File: src/rtl/vga_timing_pkg.sv
`default_nettype none
// ============================================================================
// Module   : vga_timing_pkg
// Purpose  : Default 640x480@60 timing constants and axis/sync-window helpers.
// Revision : 1.0
// ============================================================================
package vga_timing_pkg;

    localparam int POS_W = 10;
    localparam int MAX_TOTAL = 1 << POS_W;

    localparam int DEF_H_DISPLAY = 640;
    localparam int DEF_H_FRONT   = 16;
    localparam int DEF_H_SYNC    = 96;
    localparam int DEF_H_BACK    = 48;
    localparam int DEF_V_DISPLAY = 480;
    localparam int DEF_V_FRONT   = 10;
    localparam int DEF_V_SYNC    = 2;
    localparam int DEF_V_BACK    = 33;

    typedef logic [POS_W-1:0] pos_t;

    function automatic int axis_total(input int disp, input int front,
                                      input int sync, input int back);
        return disp + front + sync + back;
    endfunction

    function automatic int h_total(input int disp, input int front,
                                   input int sync, input int back);
        return axis_total(disp, front, sync, back);
    endfunction

    function automatic int v_total(input int disp, input int front,
                                   input int sync, input int back);
        return axis_total(disp, front, sync, back);
    endfunction

    function automatic int sync_first(input int disp, input int front);
        return disp + front;
    endfunction

    function automatic int sync_end(input int disp, input int front, input int sync);
        return disp + front + sync;
    endfunction

    // Bounds are one bit wider than a position so an exclusive end of 1024 fits.
    function automatic logic in_window(input pos_t pos,
                                       input logic [POS_W:0] lo,
                                       input logic [POS_W:0] hi);
        return ({1'b0, pos} >= lo) && ({1'b0, pos} < hi);
    endfunction

endpackage
`default_nettype wire

File: src/rtl/vga_axis_counter.sv
`default_nettype none
// ============================================================================
// Module   : vga_axis_counter
// Purpose  : Wrapping 0..TOTAL-1 counter with enable, terminal count and
//            next-value output for zero-skew decode in the parent.
// Revision : 1.0
// ============================================================================
module vga_axis_counter #(
    parameter int WIDTH = 10,
    parameter int TOTAL = 800
) (
    input  logic             clk,
    input  logic             rst,
    input  logic             i_en,
    output logic [WIDTH-1:0] o_count,
    output logic [WIDTH-1:0] o_next,
    output logic             o_tc
);

    localparam logic [WIDTH-1:0] c_LAST = WIDTH'(TOTAL - 1);

    logic [WIDTH-1:0] r_count;
    logic [WIDTH-1:0] w_next;
    logic             w_tc;

    assign w_tc = (r_count == c_LAST);

    always_comb begin
        w_next = r_count;
        if (i_en) begin
            w_next = w_tc ? '0 : r_count + WIDTH'(1);
        end
    end

    always_ff @(posedge clk) begin
        if (rst) begin
            r_count <= '0;
        end else begin
            r_count <= w_next;
        end
    end

    assign o_count = r_count;
    assign o_next  = w_next;
    assign o_tc    = w_tc;

endmodule
`default_nettype wire

File: src/rtl/vga_timing_gen.sv
`default_nettype none
// ============================================================================
// Module   : vga_timing_gen
// Purpose  : VGA pixel timing: positions, syncs, display enable, line/frame/
//            vsync strobes and frame counter, all registered with zero skew.
// Revision : 1.0
// ============================================================================
module vga_timing_gen
    import vga_timing_pkg::*;
#(
    parameter int H_DISPLAY       = DEF_H_DISPLAY,
    parameter int H_FRONT         = DEF_H_FRONT,
    parameter int H_SYNC          = DEF_H_SYNC,
    parameter int H_BACK          = DEF_H_BACK,
    parameter int V_DISPLAY       = DEF_V_DISPLAY,
    parameter int V_FRONT         = DEF_V_FRONT,
    parameter int V_SYNC          = DEF_V_SYNC,
    parameter int V_BACK          = DEF_V_BACK,
    parameter int SYNC_ACTIVE_LOW = 1,
    parameter int FRAME_W         = 9
) (
    input  logic               clk,
    input  logic               reset,
    input  logic               pix_en,
    output logic [9:0]         hpos,
    output logic [9:0]         vpos,
    output logic               hsync,
    output logic               vsync,
    output logic               display_on,
    output logic               line_start,
    output logic               frame_start,
    output logic               vsync_start,
    output logic [FRAME_W-1:0] frame_no
);

    localparam int c_H_TOTAL = h_total(H_DISPLAY, H_FRONT, H_SYNC, H_BACK);
    localparam int c_V_TOTAL = v_total(V_DISPLAY, V_FRONT, V_SYNC, V_BACK);

    localparam logic [POS_W:0] c_H_DISP = (POS_W+1)'(H_DISPLAY);
    localparam logic [POS_W:0] c_V_DISP = (POS_W+1)'(V_DISPLAY);
    localparam logic [POS_W:0] c_HS_LO  = (POS_W+1)'(sync_first(H_DISPLAY, H_FRONT));
    localparam logic [POS_W:0] c_HS_HI  = (POS_W+1)'(sync_end(H_DISPLAY, H_FRONT, H_SYNC));
    localparam logic [POS_W:0] c_VS_LO  = (POS_W+1)'(sync_first(V_DISPLAY, V_FRONT));
    localparam logic [POS_W:0] c_VS_HI  = (POS_W+1)'(sync_end(V_DISPLAY, V_FRONT, V_SYNC));
    localparam pos_t           c_VS_FIRST = POS_W'(sync_first(V_DISPLAY, V_FRONT));
    localparam logic           c_SYNC_IDLE = (SYNC_ACTIVE_LOW != 0);

    if (c_H_TOTAL > MAX_TOTAL || c_V_TOTAL > MAX_TOTAL) begin : g_bad_totals
        $error("vga_timing_gen: H_TOTAL=%0d / V_TOTAL=%0d exceed 10-bit counters",
               c_H_TOTAL, c_V_TOTAL);
    end

    pos_t w_h_next;
    pos_t w_v_next;
    logic w_h_tc;
    logic w_v_tc;
    logic w_v_en;
    logic w_line_wrap;
    logic w_frame_wrap;
    logic w_vs_first;
    logic w_hs_active;
    logic w_vs_active;
    logic w_disp_next;

    logic               r_hsync;
    logic               r_vsync;
    logic               r_display_on;
    logic               r_line_start;
    logic               r_frame_start;
    logic               r_vsync_start;
    logic [FRAME_W-1:0] r_frame_no;

    assign w_v_en = pix_en & w_h_tc;

    vga_axis_counter #(
        .WIDTH (POS_W),
        .TOTAL (c_H_TOTAL)
    ) u_h_cnt (
        .clk     (clk),
        .rst     (reset),
        .i_en    (pix_en),
        .o_count (hpos),
        .o_next  (w_h_next),
        .o_tc    (w_h_tc)
    );

    vga_axis_counter #(
        .WIDTH (POS_W),
        .TOTAL (c_V_TOTAL)
    ) u_v_cnt (
        .clk     (clk),
        .rst     (reset),
        .i_en    (w_v_en),
        .o_count (vpos),
        .o_next  (w_v_next),
        .o_tc    (w_v_tc)
    );

    // Flags are decoded from the counters' next values so they land on the
    // same edge as the positions they describe.
    assign w_line_wrap  = w_v_en;
    assign w_frame_wrap = w_line_wrap & w_v_tc;
    assign w_vs_first   = w_line_wrap && (w_v_next == c_VS_FIRST);
    assign w_hs_active  = in_window(w_h_next, c_HS_LO, c_HS_HI);
    assign w_vs_active  = in_window(w_v_next, c_VS_LO, c_VS_HI);
    assign w_disp_next  = ({1'b0, w_h_next} < c_H_DISP) && ({1'b0, w_v_next} < c_V_DISP);

    always_ff @(posedge clk) begin
        if (reset) begin
            r_hsync       <= c_SYNC_IDLE;
            r_vsync       <= c_SYNC_IDLE;
            r_display_on  <= 1'b1;
            r_line_start  <= 1'b0;
            r_frame_start <= 1'b0;
            r_vsync_start <= 1'b0;
            r_frame_no    <= '0;
        end else begin
            r_hsync       <= w_hs_active ^ c_SYNC_IDLE;
            r_vsync       <= w_vs_active ^ c_SYNC_IDLE;
            r_display_on  <= w_disp_next;
            r_line_start  <= w_line_wrap;
            r_frame_start <= w_frame_wrap;
            r_vsync_start <= w_vs_first;
            if (w_frame_wrap) begin
                r_frame_no <= r_frame_no + FRAME_W'(1);
            end
        end
    end

    assign hsync       = r_hsync;
    assign vsync       = r_vsync;
    assign display_on  = r_display_on;
    assign line_start  = r_line_start;
    assign frame_start = r_frame_start;
    assign vsync_start = r_vsync_start;
    assign frame_no    = r_frame_no;

endmodule
`default_nettype wire

File: config.mk
export PLATFORM = asap7
export DESIGN_NAME = vga_timing_gen
export DESIGN_NICKNAME = d
export VERILOG_FILES = /design/src/rtl/vga_timing_pkg.sv /design/src/rtl/vga_axis_counter.sv /design/src/rtl/vga_timing_gen.sv
export SDC_FILE = /design/constraint.sdc
export NUM_CORES = 1
export LEC_CHECK = 0
export BUFFER_PORTS_ARGS = -buffer_cell BUFx3_ASAP7_75t_R
export CAP_MARGIN = 20
export CELL_PAD_IN_SITES_DETAIL_PLACEMENT = 1
export CELL_PAD_IN_SITES_GLOBAL_PLACEMENT = 1
export CORE_MARGIN = 1
export CORE_UTILIZATION = 46
export CORNER = TC
export DETAILED_ROUTE_END_ITERATION = 10
export PLACE_DENSITY = 0.9
export SETUP_SLACK_MARGIN = 10.0
export SYNTH_ARGS = -nofsm -noshare
export SYNTH_HDL_FRONTEND = slang
export SYNTH_SLANG_ARGS = --single-unit
File: constraint.sdc
# times in ps, capacitances in fF
create_clock -name clk -period 478 [get_ports clk]
set_input_delay 95.6 -clock clk [delete_from_list [all_inputs] [get_ports clk]]
set_output_delay 95.6 -clock clk [all_outputs]
set_load 5 [all_outputs]
==> impl_metrics.json, run 1 <==
{
  "fmax_ghz": 2.84,
  "cp_slowest_cell": "DFFHQNx1",
  "period_needed_ps": 353,
  "diodes": 0,
  "pre_cts_ws_ps": 102,
  "wire_per_inst_um": 1.63,
  "finalWorstSetupSlack_ps": 125,
  "setup_violations": 0,
  "tightest_slew_ps": 114,
  "cts-resized-gates": 0,
  "syn_avg_cell_area_sq_um": 0.123,
  "ff2ff_path_depth": 6,
  "timing.setup.critical_path_class": "flip-flop to flip-flop",
  "grt_max_degree": 27,
  "rsz0062_at_grt": "false",
  "gp_congestion": 0.505,
  "synth_seq_cells": 35,
  "p_leak_uw": 0.0311,
  "hold_class": "input pin to flip-flop",
  "clkLatencyLatePin_ps": 52,
  "grt_pass1_wl_um": 792,
  "tritoncts": "built",
  "powerDensity_nw_per_um2": 4680,
  "die_y_um": 9.40,
  "max_stage_delay_ps": 70,
  "fin_area_sq_um": 30.1,
  "via_count": 1797,
  "die_x_um": 9.40,
  "clkSinkCount": 35,
  "r2r_setup_slack_ps": 125,
  "ys_warn_count": 1,
  "drive_gt1_share_pct": 33.1,
  "hold_violations": 0,
  "ant_nets": 0,
  "timing.max_cap.violations": 0,
  "end_kind": "flip-flop",
  "min_path_cells": 2,
  "cts_made_buffers": 5,
  "clk_pin_slew_worst_paths_ps": 33,
  "ios": 38,
  "first_pass_iters": 3,
  "dpl.hpwl_um": 373,
  "syn2layout_area_growth_pct": 19.4,
  "skew_ps": 5.23,
  "syn_inst": 205,
  "wl_um": 482,
  "drc_errors": 0,
  "finalSetupTns_ps": 0,
  "place_area_sq_um": 29.4,
  "start_kind": "flip-flop",
  "hold_buffers": 0,
  "m2_length_um": 184,
  "fin_nets": 244,
  "cts_setup_buffers": 0,
  "critPathRequiredTime_ps": 527,
  "max_slew_margin_pct": 64.4,
  "m4WireLength_um": 43,
  "slew_violations": 0,
  "outcome": "finished, final reports clean",
  "syn-cell-area_sq_um": 25.2,
  "drt_iter0_drc": 27,
  "grt_usage_pct": 6.99,
  "first_global_vias": 1786,
  "globalRouteOverflowTotal": 0,
  "cts_root_buf": "BUFx2",
  "route.m3.wl_um": 239,
  "cp_cell_sequence": "OR2x2 > OR5x1 > OR5x1 > OR3x1 > OA211x2 > OR3x1",
  "htree_num_levels": 2,
  "via_per_inst": 6.07,
  "die_area_sq_um": 88.4,
  "portBuffers": 37,
  "synth_fp_nets": 208,
  "clk_path_buf_depth": 2,
  "yosysSeqAreaShare_pct": 40.5,
  "row_count": 27,
  "crit_fanout": 8,
  "core-area_sq_um": 53.5,
  "synth_cell_types": 25,
  "worstPathArrival_ps": 402,
  "fin_crit_sh_pct": 73.8,
  "ir_drop_mv": 1.00,
  "start_util_pct": 47.1
}
==> layer usage <==
layer / GRT usage [%] / share of wire [%]
M5: 1.85 / 2.9
M2: 14.4 / 38
M3: 14.4 / 50
M4: 3.17 / 8.9
M6: 0 / 0
M7: 0 / 0
==> cells in the mapped netlist (all sizes together) <==
cell | number | share of area (%)
OR4 | 10 | 4.1
NOR3 | 1 | 0.64
OAI22 | 1 | 0.58
NAND2 | 6 | 2.1
AO32 | 1 | 0.46
OR5 | 5 | 2.3
OA21 | 4 | 1.6
DFFHQN | 35 | 41
XNOR2 | 12 | 7.7
OAI21 | 6 | 2.8
NOR2 | 11 | 3.8
AO21 | 11 | 3.8
AND3 | 16 | 5.6
INV | 39 | 6.8
OR3 | 13 | 4.5
AND2 | 13 | 4.5
OA211 | 5 | 2.3
AND5 | 2 | 0.93
AND4 | 2 | 0.81
BUF | 9 | 2.7
NAND3 | 1 | 0.64
AO221 | 1 | 0.58
OR2 | 1 | 0.35
==> critical path, delay by kind of cell, from the launching register on <==
family	cells	cell delay [ps]
AOI/OAI and AO/OA	1	45
DFF	1	70
and+or+nand+nor	5	233
==> registers in the layout (all words and copies together) (netlist names) <==
signal,cells
u_v_cnt.o_count,10
frame_no,9
display_on,1
hsync,1
vsync,1
line_start,1
vsync_start,1
frame_start,1
u_h_cnt.o_count,10
==> where the power goes <==
group          internal, uW  leakage, uW  switching, uW  total [uW]
Sequential             86.6      0.00764          0.573        87.2
Combinational          2.36       0.0228           3.34        5.72
Clock                  20.2     0.000682           27.8        48.0
==> through the flow <==
| step | utilization, % | instances | total power, uW | hold slack, ps |
|---|---|---|---|---|
| CTS | 56.2 | 296 | 141 | 58.9 |
| global placement | 55.0 | 288 | 96.8 | 70.7 |
| detailed placement | 55.0 | 288 | 96.8 | 71.8 |
| floorplan | - | 205 | 95.2 | 67.9 |
| global route | 56.2 | 296 | 144 | 57.0 |
| finish | 56.2 | 296 | 141 | 59.1 |
==> kinds of logic after synthesis <==
logic type      count (synthesis)  synth area share (%)
xor+xnor                       12                  7.70
simple gates                   81                  30.2
compound gates                 29                  12.2
flops                          35                  40.5
buf+inv                        48                  9.43
==> final timing paths <==
kind	start	endpoint
max	u_h_cnt.o_count[0]$_SDFF_PP0_	vsync$_SDFF_PP1_
min	reset	u_h_cnt.o_count[7]$_SDFF_PP0_
max reg2reg	u_h_cnt.o_count[0]$_SDFF_PP0_	vsync$_SDFF_PP1_
min reg2reg	frame_no[6]$_SDFFE_PP0P_	frame_no[7]$_SDFFE_PP0P_
==> layout by cell type, fill, tap and decap left out <==
cell      count
XNOR2x2      11
NOR3x1        1
AND5x1        2
AO32x1        1
OA21x2        4
NAND2x1       6
OA211x2       5
DFFHQNx1     35
AND3x1       16
AO221x1       1
INVx1        39
AND2x2       13
XNOR2x1       1
OAI21x1       6
OR3x1        13
OAI22x1       1
NOR2x1       11
AO21x1       11
AND4x1        2
BUFx4f        2
BUFx2         6
OR2x2         1
OR5x1         5
BUFx3        38
NAND3x1       1
OR4x1        10
==> area by class of cell <==
cell class	instances	area (sq um)
fill	416	23.4
inverter	39	1.71
multi-input combinational	122	12.6
timing repair buffer	38	3.32
tap	54	1.57
sequential	35	10.2
clock buffer	8	0.671
Note: power is estimated with default switching activity, not from simulation.
==> run 2: changes to the inputs <==
Settings changed: CORE_UTILIZATION 46 to 43, PLACE_DENSITY 0.9 to 0.85.
Clock period 478 ps to 330 ps, I/O delays scaled along.
==> run 2 against run 1 <==
  * Hold slack worse by 27 ps
  * Fmax grew 13%
  * Utilization decreased by 1.0 points
  * Non-clock buffer count grew 18
  * Count of clock-buffer cells in the layout decreased by 1
  * First-iteration DRC count down 3.7%
  * Routed wire length is 8.9% higher
  * Global-route usage increased by 0.35 points
  * Worst setup slack worse by 110 ps
==> impl_metrics.json, run 2 (same netlist as run 1, synthesis figures left out) <==
{
  "fin_hold_ws_ps": 32.3,
  "ant_nets": 0,
  "finalSetupTns_ps": 0,
  "via_per_inst": 6.16,
  "crit_end": "frame_no[6]$_SDFFE_PP0P_",
  "first_pass_iters": 4,
  "critical_path.startpoint": "u_h_cnt.o_count[6]$_SDFF_PP0_",
  "skew_ps": 5.53,
  "dp.cells": 308,
  "crit_fanout": 9,
  "slew_violations": 0,
  "critPathRequiredTime_ps": 370,
  "max_stage_delay_ps": 79,
  "fmax_ghz": 3.20,
  "r2r-start": "u_h_cnt.o_count[6]$_SDFF_PP0_",
  "clkSinkCount": 35,
  "grt_pass1_wl_um": 850,
  "cts_setup_buffers": 0,
  "p_leak_uw": 0.0348,
  "p_total_uw": 210,
  "wire_per_inst_um": 1.67,
  "hold_buffers": 0,
  "diodes": 0,
  "timing.setup.critical_path_class": "flip-flop to flip-flop",
  "timing.max_cap.violations": 0,
  "die_y_um": 9.65,
  "hold_violations": 0,
  "tritoncts": "built",
  "final_cells": 315,
  "cts_made_buffers": 5,
  "cp_slowest_cell": "DFFHQNx1",
  "max_slew_margin_pct": 76.2,
  "ff2ff_path_depth": 6,
  "wl_um": 525,
  "route.m3.wl_um": 262,
  "crit_top_cell": "AND3x1",
  "rsz0062_at_grt": "false",
  "r2r_setup_slack_ps": 17,
  "first_global_vias": 1883,
  "ios": 38,
  "mostFrequentLayoutCell": "BUFx3",
  "critPathBufInv": 0,
  "clkLatencyLatePin_ps": 52,
  "hold_class": "input pin to flip-flop",
  "outcome": "finished, final reports clean",
  "row_count": 28,
  "cp_cell_sequence": "AND3x1 > AND3x1 > NAND2x1 > OR5x1 > XNOR2x2 > AND2x2",
  "drt_iter0_drc": 26,
  "start_util_pct": 43.8,
  "syn2layout_area_growth_pct": 26.0,
  "core-area_sq_um": 57.6,
  "powerDensity_nw_per_um2": 6610,
  "end_kind": "flip-flop",
  "htree_num_levels": 2,
  "die_area_sq_um": 93.2,
  "via_count": 1939,
  "drc_errors": 0,
  "postLayoutCoreUtil_pct": 55.2,
  "clk_path_buf_depth": 2,
  "fin_crit_sh_pct": 94.8,
  "portBuffers": 37,
  "worstPathArrival_ps": 353,
  "final_cell_mix": "BUFx3 (56), INVx1 (39), DFFHQNx1 (34)",
  "worstReg2RegEnd": "frame_no[6]$_SDFFE_PP0P_",
  "tightest_slew_ps": 76.2,
  "m2_length_um": 199,
  "period_needed_ps": 313,
  "clk_pin_slew_worst_paths_ps": 34,
  "cts_root_buf": "BUFx2",
  "dpl.hpwl_um": 413,
  "m4WireLength_um": 44,
  "ir_drop_mv": 1.77,
  "drive_gt1_share_pct": 37.8,
  "cts-resized-gates": 0,
  "die_x_um": 9.65,
  "setup_violations": 0,
  "grt_usage_pct": 7.34,
  "fin_nets": 262,
  "critPathTopFamily": "simple AND/OR/NAND/NOR gates",
  "start_kind": "flip-flop",
  "cp.depth": 6,
  "gp_congestion": 0.496,
  "grt_max_degree": 27,
  "globalRouteOverflowTotal": 0
}
==> run 2: how the worst min path moves through the flow <==
stage                             startpoint                             to  slack [ps]  cells past startpoint
global placement    frame_no[7]$_SDFFE_PP0P_       frame_no[7]$_SDFFE_PP0P_          70                      2
global route                           reset  u_v_cnt.o_count[3]$_SDFF_PP0_          29                      2
floorplan           frame_no[7]$_SDFFE_PP0P_       frame_no[7]$_SDFFE_PP0P_          68                      2
CTS                                    reset  u_h_cnt.o_count[7]$_SDFF_PP0_          31                      2
detailed placement  frame_no[7]$_SDFFE_PP0P_       frame_no[7]$_SDFFE_PP0P_          70                      2
finish                                 reset  u_v_cnt.o_count[5]$_SDFF_PP0_          32                      2
==> run 2: metal layers <==
metal / global-route usage, % / share of wire (%) / up-vias
M3: 15.4 / 50 / 97
M5: 2.60 / 3.6 / 0
M7: 0 / 0 / -
M6: 0 / 0 / 0
M2: 15.0 / 38 / 1033
M4: 2.63 / 8.4 / 23
M1: - / - / 786
==> run 2: area by class of cell <==
type                       instances  area (sq um)
fill                             442          25.8
multi-input combinational        122          12.6
sequential                        35          10.2
timing repair buffer              56          4.90
inverter                          39          1.71
tap                               56          1.63
clock buffer                       7         0.685
==> run 2: worst register-to-register path, stage by stage (launching register included) <==
cell	delay [ps]
DFFHQNx1	79
AND3x1	38
AND3x1	38
NAND2x1	34
OR5x1	60
XNOR2x2	32
AND2x2	19
==> run 2: metrics by stage <==
stage	worst slack [ps]	instance area [sq um]
final	17.3	31.8
after global routing	11.0	31.8
after CTS	19.4	31.7
after detailed placement	10.3	31.1
after global placement	13.7	31.1
after floorplan	1.67	25.2
==> run 2: power by group <==
group	total, uW	internal [uW]	switching, uW
Combinational	10.0	4.40	5.60
Clock	73.9	33.6	40.3
Sequential	126	125	0.384
Total	210	163	46.3
